## config.mk

```make
export PLATFORM = asap7
export DESIGN_NAME = hazard_ctrl_flat
export DESIGN_NICKNAME = d
export VERILOG_FILES = /design/src/rtl/hazard_ctrl_if.sv /design/src/rtl/hazard_ctrl.sv /design/src/flat_wrapper.sv
export SDC_FILE = /design/constraint.sdc
export NUM_CORES = 1
export LEC_CHECK = 0
export BUFFER_PORTS_ARGS = -buffer_cell BUFx2_ASAP7_75t_R
export CELL_PAD_IN_SITES_DETAIL_PLACEMENT = 0
export CELL_PAD_IN_SITES_GLOBAL_PLACEMENT = 2
export CORE_MARGIN = 1
export CORE_UTILIZATION = 31
export CORNER = WC
export DETAILED_ROUTE_END_ITERATION = 8
export PLACE_DENSITY = 0.85
export SLEW_MARGIN = 20
export SYNTH_ARGS = -nofsm -noshare
export SYNTH_HDL_FRONTEND = slang
export SYNTH_SLANG_ARGS = --single-unit
```

## constraint.sdc

```tcl
# times in ps, capacitances in fF
create_clock -name clk -period 430 [get_ports clk]
set_clock_uncertainty 20 [all_clocks]
set_input_delay 43 -clock clk [delete_from_list [all_inputs] [get_ports clk]]
set_output_delay 43 -clock clk [all_outputs]
set_load 1 [all_outputs]
```

## src/rtl/hazard_ctrl_if.sv

```systemverilog
// rtl/hazard_ctrl_if.sv - pipeline hazard control bus: decode-side status in, register enables/flushes out
interface hazard_ctrl_if;
  logic [3:0]  id_rs;
  logic [3:0]  id_rt;
  logic        id_uses_rs;
  logic        id_uses_rt;
  logic        ex_lw;
  logic [3:0]  ex_rd;
  logic        ex_br_taken;
  logic        mem_access;
  logic        wb_hlt;
  logic        pc_wen;
  logic        ifid_wen;
  logic        idex_wen;
  logic        exmem_wen;
  logic        memwb_wen;
  logic        ifid_flush;
  logic        idex_flush;
  logic        halted;
  logic [15:0] stall_cnt;

  modport master (
    output id_rs, id_rt, id_uses_rs, id_uses_rt, ex_lw, ex_rd, ex_br_taken, mem_access, wb_hlt,
    input  pc_wen, ifid_wen, idex_wen, exmem_wen, memwb_wen, ifid_flush, idex_flush, halted, stall_cnt
  );

  modport slave (
    input  id_rs, id_rt, id_uses_rs, id_uses_rt, ex_lw, ex_rd, ex_br_taken, mem_access, wb_hlt,
    output pc_wen, ifid_wen, idex_wen, exmem_wen, memwb_wen, ifid_flush, idex_flush, halted, stall_cnt
  );
endinterface

```

## src/rtl/hazard_ctrl.sv

```systemverilog
// rtl/hazard_ctrl.sv - pipeline stall/flush/halt control with multi-cycle memory freeze
module hazard_ctrl #(
  parameter int MEM_LAT = 2
) (
  input  logic         clk,
  input  logic         rst,
  hazard_ctrl_if.slave bus
);

  typedef enum logic [1:0] {RUN, MEM_WAIT, HALTED} state_t;

  localparam logic [3:0] WAIT_INIT = 4'(MEM_LAT - 1);

  state_t      state, state_nxt;
  logic [3:0]  cnt, cnt_nxt;
  logic        halted_q;
  logic [15:0] stall_q;
  logic        load_use;
  logic        freeze_start;
  logic        hold;

  // Register 0 is hardwired, so a load targeting it never creates a hazard.
  assign load_use = bus.ex_lw && (bus.ex_rd != 4'd0) &&
                    ((bus.id_uses_rs && (bus.id_rs == bus.ex_rd)) ||
                     (bus.id_uses_rt && (bus.id_rt == bus.ex_rd)));

  assign freeze_start = (MEM_LAT > 1) && (state == RUN) && bus.mem_access;
  assign hold         = (state == MEM_WAIT) && (cnt > 4'd1);

  always_ff @(posedge clk or negedge rst) begin
    if (!rst) begin
      state <= RUN;
      cnt   <= 4'd0;
    end else begin
      state <= state_nxt;
      cnt   <= cnt_nxt;
    end
  end

  always_comb begin
    state_nxt = state;
    cnt_nxt   = cnt;
    case (state)
      RUN: begin
        if (bus.wb_hlt) begin
          state_nxt = HALTED;
        end else if (freeze_start) begin
          state_nxt = MEM_WAIT;
          cnt_nxt   = WAIT_INIT;
        end
      end
      MEM_WAIT: begin
        if (bus.wb_hlt) begin
          state_nxt = HALTED;
          cnt_nxt   = 4'd0;
        end else if (cnt > 4'd1) begin
          cnt_nxt = cnt - 4'd1;
        end else begin
          state_nxt = RUN;
          cnt_nxt   = 4'd0;
        end
      end
      default: begin
        state_nxt = HALTED;
      end
    endcase
  end

  // The release cycle of MEM_WAIT falls through to branch/load-use handling,
  // which is where a branch held in the frozen EX stage finally gets flushed.
  always_comb begin
    bus.pc_wen     = 1'b1;
    bus.ifid_wen   = 1'b1;
    bus.idex_wen   = 1'b1;
    bus.exmem_wen  = 1'b1;
    bus.memwb_wen  = 1'b1;
    bus.ifid_flush = 1'b0;
    bus.idex_flush = 1'b0;
    if ((state == HALTED) || bus.wb_hlt || freeze_start || hold) begin
      bus.pc_wen    = 1'b0;
      bus.ifid_wen  = 1'b0;
      bus.idex_wen  = 1'b0;
      bus.exmem_wen = 1'b0;
      bus.memwb_wen = 1'b0;
    end else if (bus.ex_br_taken) begin
      bus.ifid_flush = 1'b1;
      bus.idex_flush = 1'b1;
    end else if (load_use) begin
      bus.pc_wen     = 1'b0;
      bus.ifid_wen   = 1'b0;
      bus.idex_flush = 1'b1;
    end
  end

  always_ff @(posedge clk or negedge rst) begin
    if (!rst) begin
      halted_q <= 1'b0;
      stall_q  <= 16'd0;
    end else begin
      halted_q <= (state_nxt == HALTED);
      if ((state != HALTED) && !bus.pc_wen && (stall_q != 16'hFFFF)) begin
        stall_q <= stall_q + 16'd1;
      end
    end
  end

  assign bus.halted    = halted_q;
  assign bus.stall_cnt = stall_q;

endmodule

```

## src/flat_wrapper.sv

```systemverilog
// flat-port wrapper written by rule: the top's interface ports become plain ports
module hazard_ctrl_flat 
#(
  parameter int MEM_LAT = 2
)
  (clk, rst, bus_id_rs, bus_id_rt, bus_id_uses_rs, bus_id_uses_rt, bus_ex_lw, bus_ex_rd, bus_ex_br_taken, bus_mem_access, bus_wb_hlt, bus_pc_wen, bus_ifid_wen, bus_idex_wen, bus_exmem_wen, bus_memwb_wen, bus_ifid_flush, bus_idex_flush, bus_halted, bus_stall_cnt);
  hazard_ctrl_if bus_i ();
  input  logic clk;
  input  logic rst;
  input wire logic [$bits(bus_i.id_rs)-1:0] bus_id_rs;
  input wire logic [$bits(bus_i.id_rt)-1:0] bus_id_rt;
  input wire logic [$bits(bus_i.id_uses_rs)-1:0] bus_id_uses_rs;
  input wire logic [$bits(bus_i.id_uses_rt)-1:0] bus_id_uses_rt;
  input wire logic [$bits(bus_i.ex_lw)-1:0] bus_ex_lw;
  input wire logic [$bits(bus_i.ex_rd)-1:0] bus_ex_rd;
  input wire logic [$bits(bus_i.ex_br_taken)-1:0] bus_ex_br_taken;
  input wire logic [$bits(bus_i.mem_access)-1:0] bus_mem_access;
  input wire logic [$bits(bus_i.wb_hlt)-1:0] bus_wb_hlt;
  output wire logic [$bits(bus_i.pc_wen)-1:0] bus_pc_wen;
  output wire logic [$bits(bus_i.ifid_wen)-1:0] bus_ifid_wen;
  output wire logic [$bits(bus_i.idex_wen)-1:0] bus_idex_wen;
  output wire logic [$bits(bus_i.exmem_wen)-1:0] bus_exmem_wen;
  output wire logic [$bits(bus_i.memwb_wen)-1:0] bus_memwb_wen;
  output wire logic [$bits(bus_i.ifid_flush)-1:0] bus_ifid_flush;
  output wire logic [$bits(bus_i.idex_flush)-1:0] bus_idex_flush;
  output wire logic [$bits(bus_i.halted)-1:0] bus_halted;
  output wire logic [$bits(bus_i.stall_cnt)-1:0] bus_stall_cnt;
  assign bus_i.id_rs = bus_id_rs;
  assign bus_i.id_rt = bus_id_rt;
  assign bus_i.id_uses_rs = bus_id_uses_rs;
  assign bus_i.id_uses_rt = bus_id_uses_rt;
  assign bus_i.ex_lw = bus_ex_lw;
  assign bus_i.ex_rd = bus_ex_rd;
  assign bus_i.ex_br_taken = bus_ex_br_taken;
  assign bus_i.mem_access = bus_mem_access;
  assign bus_i.wb_hlt = bus_wb_hlt;
  assign bus_pc_wen = bus_i.pc_wen;
  assign bus_ifid_wen = bus_i.ifid_wen;
  assign bus_idex_wen = bus_i.idex_wen;
  assign bus_exmem_wen = bus_i.exmem_wen;
  assign bus_memwb_wen = bus_i.memwb_wen;
  assign bus_ifid_flush = bus_i.ifid_flush;
  assign bus_idex_flush = bus_i.idex_flush;
  assign bus_halted = bus_i.halted;
  assign bus_stall_cnt = bus_i.stall_cnt;
  hazard_ctrl #(.MEM_LAT(MEM_LAT)) u_core (.clk(clk), .rst(rst), .bus(bus_i));
endmodule
```

### Yosys cells after proc, flatten, opt, wreduce, memory -nomap -nowiden

Cells that the tools add are included.

| word-level totals | value |
|---|---|
| register bits after elaboration | 23 |
| output and inout port bits | 24 |
| logic and storage cells | 52 |

| cells by class | value |
|---|---|
| add/subtract/negate cells | 2 |
| magnitude comparators | 1 |
| eq/ne operators | 9 |
| multiplexer cells | 19 |
| reduce and logical (&&, ||, !) cells | 17 |

Operator list:

| kind | number |
|---|---|
| $add A16 B1 Y16 const B | 1 |
| $mux W4 | 4 |
| $ne A16 B16 Y1 const B | 1 |
| $mux W1 | 9 |
| $eq A4 B4 Y1 | 2 |
| $logic_and A1 B1 Y1 | 8 |
| $mux W2 | 4 |
| $pmux W4 S2 | 1 |
| $eq A2 B2 Y1 const B | 2 |
| $gt A4 B1 Y1 const B | 1 |
| $logic_or A1 B1 Y1 | 4 |
| $ne A2 B2 Y1 const B | 2 |
| $pmux W2 S2 | 1 |
| $reduce_bool A4 Y1 | 1 |
| $sub A4 B1 Y4 const B | 1 |
| $reduce_and A3 Y1 | 1 |
| $eq A2 B1 Y1 const B | 1 |
| $logic_not A2 Y1 | 1 |
| $ne A2 B1 Y1 const B | 1 |
| $reduce_bool A2 Y1 | 1 |
| $logic_not A1 Y1 | 1 |

### Depth between registers and ports, before layout

Gate-level depths: netlist (run 1).

| depth | value |
|---|---|
| depth after elaboration | 10 |
| gate-level depth with buffers | 7 |
| mapped depth without buffers | 6 |

### Least setup slack after synthesis (run 1)

OpenSTA, ideal clock, no wires.

| path | value |
|---|---|
| kind | flip-flop to flip-flop |
| start | reg u_core.stall_q[2] (netlist: u_core.bus.stall_cnt[2]) |
| end | reg u_core.stall_q[4] (netlist: u_core.bus.stall_cnt[4]) |
| library setup time | 39.1 ps |
| arrival | 409.7 ps |
| path slack | -38.7 ps |
| cell stages (with the launch flop) | 8 |
| buffers on the path | 1 |
| period minus slack after synthesis | 468.7 ps |
| cell sequence | DFFASRHQNx1 OR5x1 OR3x1 OA22x2 OA21x2 BUFx12f AND2x2 XNOR2x1 |

| on the way | value |
|---|---|
| cells in the longest elaborated chain, start to end | 2 |
| elaborated cells on any way between the ends | 3 |
| classes of those cells | add/sub: 1; eq/ne: 1; reduce/logical: 1 |

Ends and longest elaborated chain:

| item | line | text |
|---|---|---|
| from (decl) | hazard_ctrl.sv:17 | `logic [15:0] stall_q;` |
| from (signal assigned) | hazard_ctrl.sv:102 | `stall_q <= stall_q + 16'd1;` |
| branches (longest 2 deep; another with $add A16 B1 Y16) | - |  |

Several ways; the timed one is not identified.
A chain may end at the register's enable or synchronous reset.

==> results.yml, run 1 <==
status:
  outcome: "complete, but fails checks"
  violations: "negative setup slack"
routing:
  vias: 1536
  ant_nets: 0
  wl_um: 386
  wl_per_cell_um: 1.27
  drcViolationCount: 0
  viasPerCell: 5.04
  drt_iter0_markers: 6
  first_pass_iters: 3
grt:
  grt_first_pass_wirelength_um: 648
  grt_use_m2: 0.106
  grt_usage: 0.0496
  grt_pass1_vias: 1545
  grt_overflow: 0
  grt_max_degree: 23
  use_m3: 0.0904
  m4_usage: 0.0280
  busiest_layer: "M2"
worst_setup_path:
  required_ps: 457
  crit_path_start_kind: "flop"
  cpPeakStageDelay_ps: 110
  worstPathMaxFanout: 7
  cp.buffers_inverters: 3
  cp_slowest_cell: "DFFASRHQNx1"
  startpoint: "u_core.bus.halted"
  critPathKind: "flop to flop"
  worstReg2RegStart: "u_core.bus.halted"
  cp.arrival_ps: 491
  cp-end-kind: "flop"
  cpLargestDelayFamily: "compound AO/OA/AOI/OAI gates"
  cp_cell_sequence: "INVx2 > OR2x6 > AO221x2 > BUFx2 > BUFx3 > OA21x2 > AND2x4 > XNOR2x2"
die:
  die_w_um: 10.1
  dieArea_um2: 102
  die_h_um: 10.1
  core_area_um2: 63.0
  io_pins: 44
  num_rows: 29
  initial_core_util: 0.321
synthesis:
  synth_cell_types: 32
  synth_comb_area_leader: "simple AND/OR/NAND/NOR gates"
  ys.warnings.count: 1
  avgSynthCellArea_um2: 0.147
  synth_compound_area_frac: 0.102
  ys_ff_latch: 22
  synthFlopType: "DFFASRHQNx1"
  ys_seq_area_frac: 0.412
  synth_xor_area_frac: 0.180
  synth-simple-area-share: 0.220
  synth_area_um2: 20.2
  async_flop_share: 1.00
  synthCells: 138
  synth_fa_ha_area_frac: 0
final_layout:
  layout_commonest_cell: "BUFx2"
  area_growth_pct: 47.5
  final_util: 0.474
  nets: 268
  mostFrequentLayoutCells: "BUFx2, INVx1, DFFASRHQNx1, TIEHIx1, XNOR2x2"
  antennaDiodeCount: 0
  finalNonFillerCells: 305
  drive_above_1_share: 0.567
sta:
  finalHoldViolCount: 0
  fin_ws_ps: -34.7
  period_share: 1.08
  drv_slew: 0
  worst_pin_slew_ps: 154
  setup_violations: 22
  whs_ps: 5.70
  relSlewSlack: 0.517
  max_clock_freq_mhz: 2150
  rsz0062_at_grt: "yes"
  layout_min_cycle_time_ps: 465
power_and_ir_drop:
  vdd_ir_drop_max_v: 0.000689
  p_leak_nw: 423
  p_per_area_mw_per_mm2: 2500
clocking:
  cts-root-buf: "BUFx2"
  cts_max_level: 1
  path_clk_slew_ps: 58
  clkLatencyLatePin_ps: 71
  cts.path.max_buffers: 2
  cts_tree: "done"
  numCtsBuffers: 3
  clock-sinks: 22
run:
  maxCapViolCount: 0
placement:
  dp_hpwl_um: 313
  io_buffer_count: 43
  gp_congestion: 0.549
  dp.cells: 287
min_path:
  hp-class: "primary input to flop"
  hp-start: "bus_wb_hlt"
cells in the mapped netlist (3+ instances only):
| library cell | n | area [um^2] |
|---|---|---|
| XNOR2x1 | 8 | 1.40 |
| AND2x2 | 8 | 0.700 |
| INVx1 | 26 | 1.14 |
| OR4x1 | 3 | 0.306 |
| XNOR2x2 | 14 | 2.25 |
| OR3x1 | 5 | 0.437 |
| AND3x1 | 5 | 0.437 |
| NOR2x1 | 4 | 0.350 |
| AND3x2 | 5 | 0.510 |
| DFFASRHQNx1 | 22 | 8.34 |
| BUFx2 | 3 | 0.219 |
| OA21x2 | 6 | 0.612 |
metrics by stage:
stage | setup slack [ps] | TNS [ps] | instance area (um^2) | power [mW]
detailed placement | -28.0 | -158 | 27.8 | 0.0490
global placement | -24.4 | -132 | 27.8 | 0.0490
floorplan | -36.1 | -433 | 21.1 | 0.0445
CTS | -32.4 | -297 | 29.5 | 0.0748
global route | -43.9 | -728 | 29.8 | 0.0767
finish | -34.7 | -472 | 29.8 | 0.0746
report_power, final:
group / internal, mW / leakage, nW / switching, mW
clock: 0.0118 / 6.13 / 0.0144
combinational: 0.00563 / 354 / 0.00469
sequential: 0.0376 / 62.3 / 0.0000552
sequential cells by signal (all words and copies together) (netlist names):
name	flops
u_core.cnt	4
u_core.state	1
u_core.bus.halted	1
u_core.bus.stall_cnt	16
logic make-up (layout without fill, tap and decap cells):
| kind of cell | Yosys count | after routing |
|---|---|---|
| flops | 22 | 22 |
| other cells | 1 | 22 |
| simple gates | 44 | 44 |
| buf+inv | 31 | 118 |
| compound gates | 18 | 19 |
| xor+xnor | 22 | 22 |
metal layers:
metal,part of all wire,wire [um]
M2,0.40,154
M3,0.43,167
M4,0.12,48
M5,0.039,15
M6,0,0
M7,0,0
final timing paths:
path                                            endpoint  slack, ps  cells past startpoint
worst max register to register   u_core.bus.stall_cnt[7]        -35                      8
worst max-delay path             u_core.bus.stall_cnt[7]        -35                      8
max in group asynchronous                  u_core.cnt[0]        338                      3
min in group asynchronous        u_core.bus.stall_cnt[9]          6                      3
worst min register to register  u_core.bus.stall_cnt[13]         85                      2
worst min-delay path                     u_core.state[0]          6                      4
timing repair:
action,4_1_cts,5_1_grt
hold buffers,3,1
setup buffers,6,3
endpoints found under the setup margin,23,20
pin swaps,6,5
endpoints found under the hold margin,24,1
cloned,1,0
gates resized for setup,19,3
final cells by class:
| type | count | area (um^2) |
|---|---|---|
| fillers | 356 | 33.2 |
| multi-input cells | 85 | 10.4 |
| flip-flops and latches | 22 | 8.34 |
| repair buffers | 87 | 6.77 |
| well taps | 58 | 1.69 |
| inverters | 27 | 1.24 |
| tie cells | 22 | 0.962 |
| clock buffers | 4 | 0.394 |
worst reg2reg max path, stage delays in order, from the launching register on:
cell and delay [ps]:
DFFASRHQNx1 110, INVx2 20, OR2x6 39, AO221x2 59, BUFx2 33, BUFx3 26, OA21x2 52, AND2x4 39
XNOR2x2 42
Note: power is estimated with default switching activity, not from simulation.
==> inputs of run 2 (changes only) <==
GPL_TIMING_DRIVEN = 0   (was not set)
HOLD_SLACK_MARGIN = 8.0   (was not set)
==> results.yml, run 2 (same netlist as run 1, synthesis figures left out) <==
sta:
  tns_ps: -376
  setup_violations: 20
  whs_ps: 9.25
  max_clock_freq_mhz: 2170
  fin_ws_ps: -31.1
  rsz0062_at_grt: "yes"
  finalHoldViolCount: 0
  drv_slew: 0
  worst_pin_slew_ps: 150
  layout_min_cycle_time_ps: 461
  period_share: 1.07
  relSlewSlack: 0.532
final_layout:
  seqCellArea_um2: 8.34
  mostFrequentLayoutCells: "BUFx2, INVx1, DFFASRHQNx1, TIEHIx1, XNOR2x2"
  num-fill-cells: 334
  layout_commonest_cell: "BUFx2"
  final_util: 0.458
  antennaDiodeCount: 0
  area_growth_pct: 42.8
  nets: 256
  drive_above_1_share: 0.553
  largest_reg_flops: 16
  multi_input_area_um2: 10.4
  fin_area_um2: 28.9
clocking:
  clock-sinks: 22
  cts.path.max_buffers: 2
  cts-root-buf: "BUFx2"
  numCtsBuffers: 3
  cts_tree: "done"
  path_clk_slew_ps: 59
  cts_max_level: 1
  clkLatencyLatePin_ps: 71
grt:
  grt_max_degree: 23
  grt_usage: 0.0493
  use_m3: 0.0885
  grt_use_m2: 0.105
  grt_first_pass_wirelength_um: 654
  busiest_layer: "M2"
  grt_pass1_vias: 1533
  m4_usage: 0.0320
  grt_overflow: 0
routing:
  drt_iter0_markers: 37
  wl_per_cell_um: 1.34
  drcViolationCount: 0
  viasPerCell: 5.19
  ant_nets: 0
  wl_um: 393
  vias: 1520
  first_pass_iters: 2
worst_setup_path:
  cp-end-kind: "output pin"
  crit_path_start_kind: "flop"
  required_ps: 367
  cp.arrival_ps: 398
  critPathKind: "flop to output pin"
  worstPathMaxFanout: 5
status:
  outcome: "complete, but fails checks"
  violations: "negative setup slack"
placement:
  dp_hpwl_um: 295
  io_buffer_count: 43
  dp_worst_setup_slack_ps: -59.5
  gp_congestion: 0.541
  placed_area_um2: 26.0
die:
  num_rows: 29
  core_area_um2: 63.0
  initial_core_util: 0.321
  io_pins: 44
  die_w_um: 10.1
  dieArea_um2: 102
  die_h_um: 10.1
run:
  maxCapViolCount: 0
power_and_ir_drop:
  p_per_area_mw_per_mm2: 2570
  vdd_ir_drop_max_v: 0.000843
  p_leak_nw: 395
min_path:
  hp-class: "primary input to async pin"
## run 2: cell types whose count changed in the layout (fill, tap and decap cells not counted), sizes merged
cell and delta:
BUF -11, OA21 -1
## run 2: worst max-delay path, cell delays in order (launching register included)
cell and delay [ps]:
DFFASRHQNx1 114, INVx2 21, OR2x6 40, AO221x2 67, INVx2 25, OA21x2 35
BUFx3 25
## run 2: path summary, 6_finish.rpt
kind	endpoint	start	depth (start not counted)	slack, ps
min	u_core.bus.stall_cnt[9]	rst	3	9
max in group asynchronous	u_core.state[0]	rst	3	338
max	bus_idex_flush	u_core.bus.halted	6	-31
min reg2reg	u_core.cnt[3]	u_core.cnt[3]	1	68
max reg2reg	u_core.bus.stall_cnt[11]	u_core.bus.stall_cnt[3]	7	-26
min in group clk	u_core.cnt[3]	bus_mem_access	4	21
## run 2: routing by layer
metal  share of wire  up-vias  routed length (um)
M1                 -      610                   -
M2              0.37      814                 147
M3              0.45       81                 175
M4              0.15       15                  57
M5             0.033        0                  13
M6                 0        0                   0
M7                 0        -                   0
## run 2: layout make-up
type	count	area share
plain buffers	4	0.0172
clock buffers	4	0.0136
inverters	27	0.0424
multi-input cells	84	0.360
flip-flops and latches	22	0.289
well taps	58	0.0586
tie cells	22	0.0333
repair buffers	72	0.186
## run 2: where the power goes
group          switching (mW)  leakage (nW)  total, mW  internal [mW]
registers           0.0000625          62.3     0.0378         0.0376
clock network          0.0141          6.13     0.0258         0.0117
logic                 0.00467           327     0.0106        0.00563
## run 2: timing repair
action	4_1_cts	5_1_grt
endpoints found under the hold margin	24	0
endpoints found under the setup margin	23	23
pin swaps	8	4
hold buffers	5	0
setup buffers	21	3
gates resized for setup	12	1
gates cloned	0	0
## run 2: stage by stage
step | total power [mW] | cells
final | 0.0742 | 293
after global routing | 0.0766 | 293
after CTS | 0.0745 | 290
after detailed placement | 0.0487 | 260
after global placement | 0.0487 | 260
after floorplan | 0.0445 | 159
==> inputs of run 3 (changes only) <==
clock period = 370 ps   (was 430 ps; I/O delays follow)
==> results.yml, run 3 (same netlist as run 1, synthesis figures left out) <==
final_layout:
  finalNonFillerCells: 294
  antennaDiodeCount: 0
  drive_above_1_share: 0.555
  nets: 257
  mostFrequentLayoutCells: "BUFx2, INVx1, DFFASRHQNx1, TIEHIx1, XNOR2x2"
  largest_reg_flops: 16
  layout_commonest_cell: "BUFx2"
  area_growth_pct: 43.3
worst_setup_path:
  crit_path_start_kind: "flop"
  cpLargestDelayFamily: "simple AND/OR/NAND/NOR gates"
  critPathKind: "flop to flop"
  cp_cell_sequence: "OR5x1 > OR3x1 > OA22x2 > OA21x2 > BUFx12f > AND2x4 > XNOR2x1"
  cpPeakStageDelay_ps: 106
  cp.buffers_inverters: 1
  required_ps: 393
  cp-end-kind: "flop"
  worstPathMaxFanout: 10
  cp_slowest_cell: "DFFASRHQNx1"
  cp.arrival_ps: 482
die:
  core_area_um2: 63.0
  io_pins: 44
  dieArea_um2: 102
  num_rows: 29
  initial_core_util: 0.321
  die_w_um: 10.1
  die_h_um: 10.1
routing:
  wl_per_cell_um: 1.35
  drcViolationCount: 0
  viasPerCell: 5.10
  drt_iter0_markers: 25
  first_pass_iters: 2
  ant_nets: 0
  wl_um: 396
  vias: 1498
power_and_ir_drop:
  vdd_ir_drop_max_v: 0.000939
  p_per_area_mw_per_mm2: 2800
  p_leak_nw: 401
  power_mw: 0.0811
clocking:
  cts_max_level: 1
  clkLatencyLatePin_ps: 73
  cts.path.max_buffers: 2
  cts_tree: "done"
  path_clk_slew_ps: 64
  cts-root-buf: "BUFx2"
  numCtsBuffers: 3
  clock-sinks: 22
sta:
  rsz0062_at_grt: "yes"
  layout_min_cycle_time_ps: 459
  max_clock_freq_mhz: 2180
  period_share: 1.24
  relSlewSlack: 0.537
  worst_pin_slew_ps: 148
  setup_violations: 23
  finalHoldViolCount: 0
  drv_slew: 0
  fin_ws_ps: -88.6
placement:
  dp.cells: 260
  gp_congestion: 0.533
  io_buffer_count: 43
  dp_hpwl_um: 301
grt:
  grt_pass1_vias: 1504
  grt_max_degree: 23
  grt_overflow: 0
  grt_first_pass_wirelength_um: 657
  grt_usage: 0.0503
status:
  violations: "negative setup slack"
  outcome: "complete, but fails checks"
run:
  maxCapViolCount: 0
min_path:
  hp-class: "primary input to flop"
run 3: changes by cell type in the layout (fill, tap and decap cells not counted):
cell / delta
BUFx2: -3
BUFx3: +3
BUFx6f: +1
BUFx8: -1
INVx3: +1
run 3: layout make-up:
type                            count  area, um^2
Timing Repair Buffer               73        5.57
Tap cell                           58        1.69
Sequential cell                    22        8.34
Clock buffer                        3       0.219
Buffer                              4       0.496
Clock inverter                      1      0.0729
Fill cell                         338        34.0
Inverter                           27        1.22
Multi-Input combinational cell     84        10.4
Tie cell                           22       0.962
run 3: path summary, 6_finish.rpt:
kind / end / start / cells after the start / slack, ps
hold reg to reg: u_core.cnt[3] / u_core.cnt[3] / 1 / 67
setup reg to reg: u_core.bus.stall_cnt[10] / u_core.bus.stall_cnt[2] / 7 / -89
hold / removal: u_core.cnt[3] / bus_mem_access / 4 / 15
setup / recovery: u_core.bus.stall_cnt[10] / u_core.bus.stall_cnt[2] / 7 / -89
min in group asynchronous: u_core.bus.stall_cnt[8] / rst / 4 / 21
max in group asynchronous: u_core.state[0] / rst / 4 / 261
run 3: worst reg2reg max path, stage by stage (launching register included):
cell	delay, ps
DFFASRHQNx1	106
OR5x1	83
OR3x1	52
OA22x2	44
OA21x2	40
BUFx12f	37
AND2x4	31
XNOR2x1	16
run 3: layer usage:
| metal | share of wire | wire length [um] | global-route usage |
|---|---|---|---|
| M6 | 0 | 0 | 0 |
| M5 | 0.028 | 11 | 0.0173 |
| M2 | 0.36 | 143 | 0.104 |
| M7 | 0 | 0 | 0 |
| M4 | 0.14 | 57 | 0.0304 |
| M3 | 0.46 | 184 | 0.0954 |
run 3: metrics by stage:
stage	cell area, um^2	setup slack, ps	setup TNS, ps	utilization	hold slack (ps)
floorplan	21.1	-96.1	-1407	-	-11.2
global placement	26.0	-118	-1954	0.412	50.0
detailed placement	26.0	-121	-1973	0.412	49.6
CTS	28.7	-89.4	-1770	0.456	13.4
global route	29.0	-103	-2057	0.460	11.6
finish	29.0	-88.6	-1727	0.460	14.8
run 3: what timing repair did:
action / in CTS / in global routing
setup buffers: 22 / 3
gates resized for setup: 14 / 4
hold buffers: 6 / 0
endpoints found under the hold margin: 24 / 0
endpoints found under the setup margin: 23 / 25
pin swaps: 10 / 3
run 3: report_power, final:
part,internal (mW),total (mW),switching (mW)
registers,0.0437,0.0439,0.0000699
clock network,0.00752,0.0247,0.0172
logic,0.00665,0.0125,0.00553
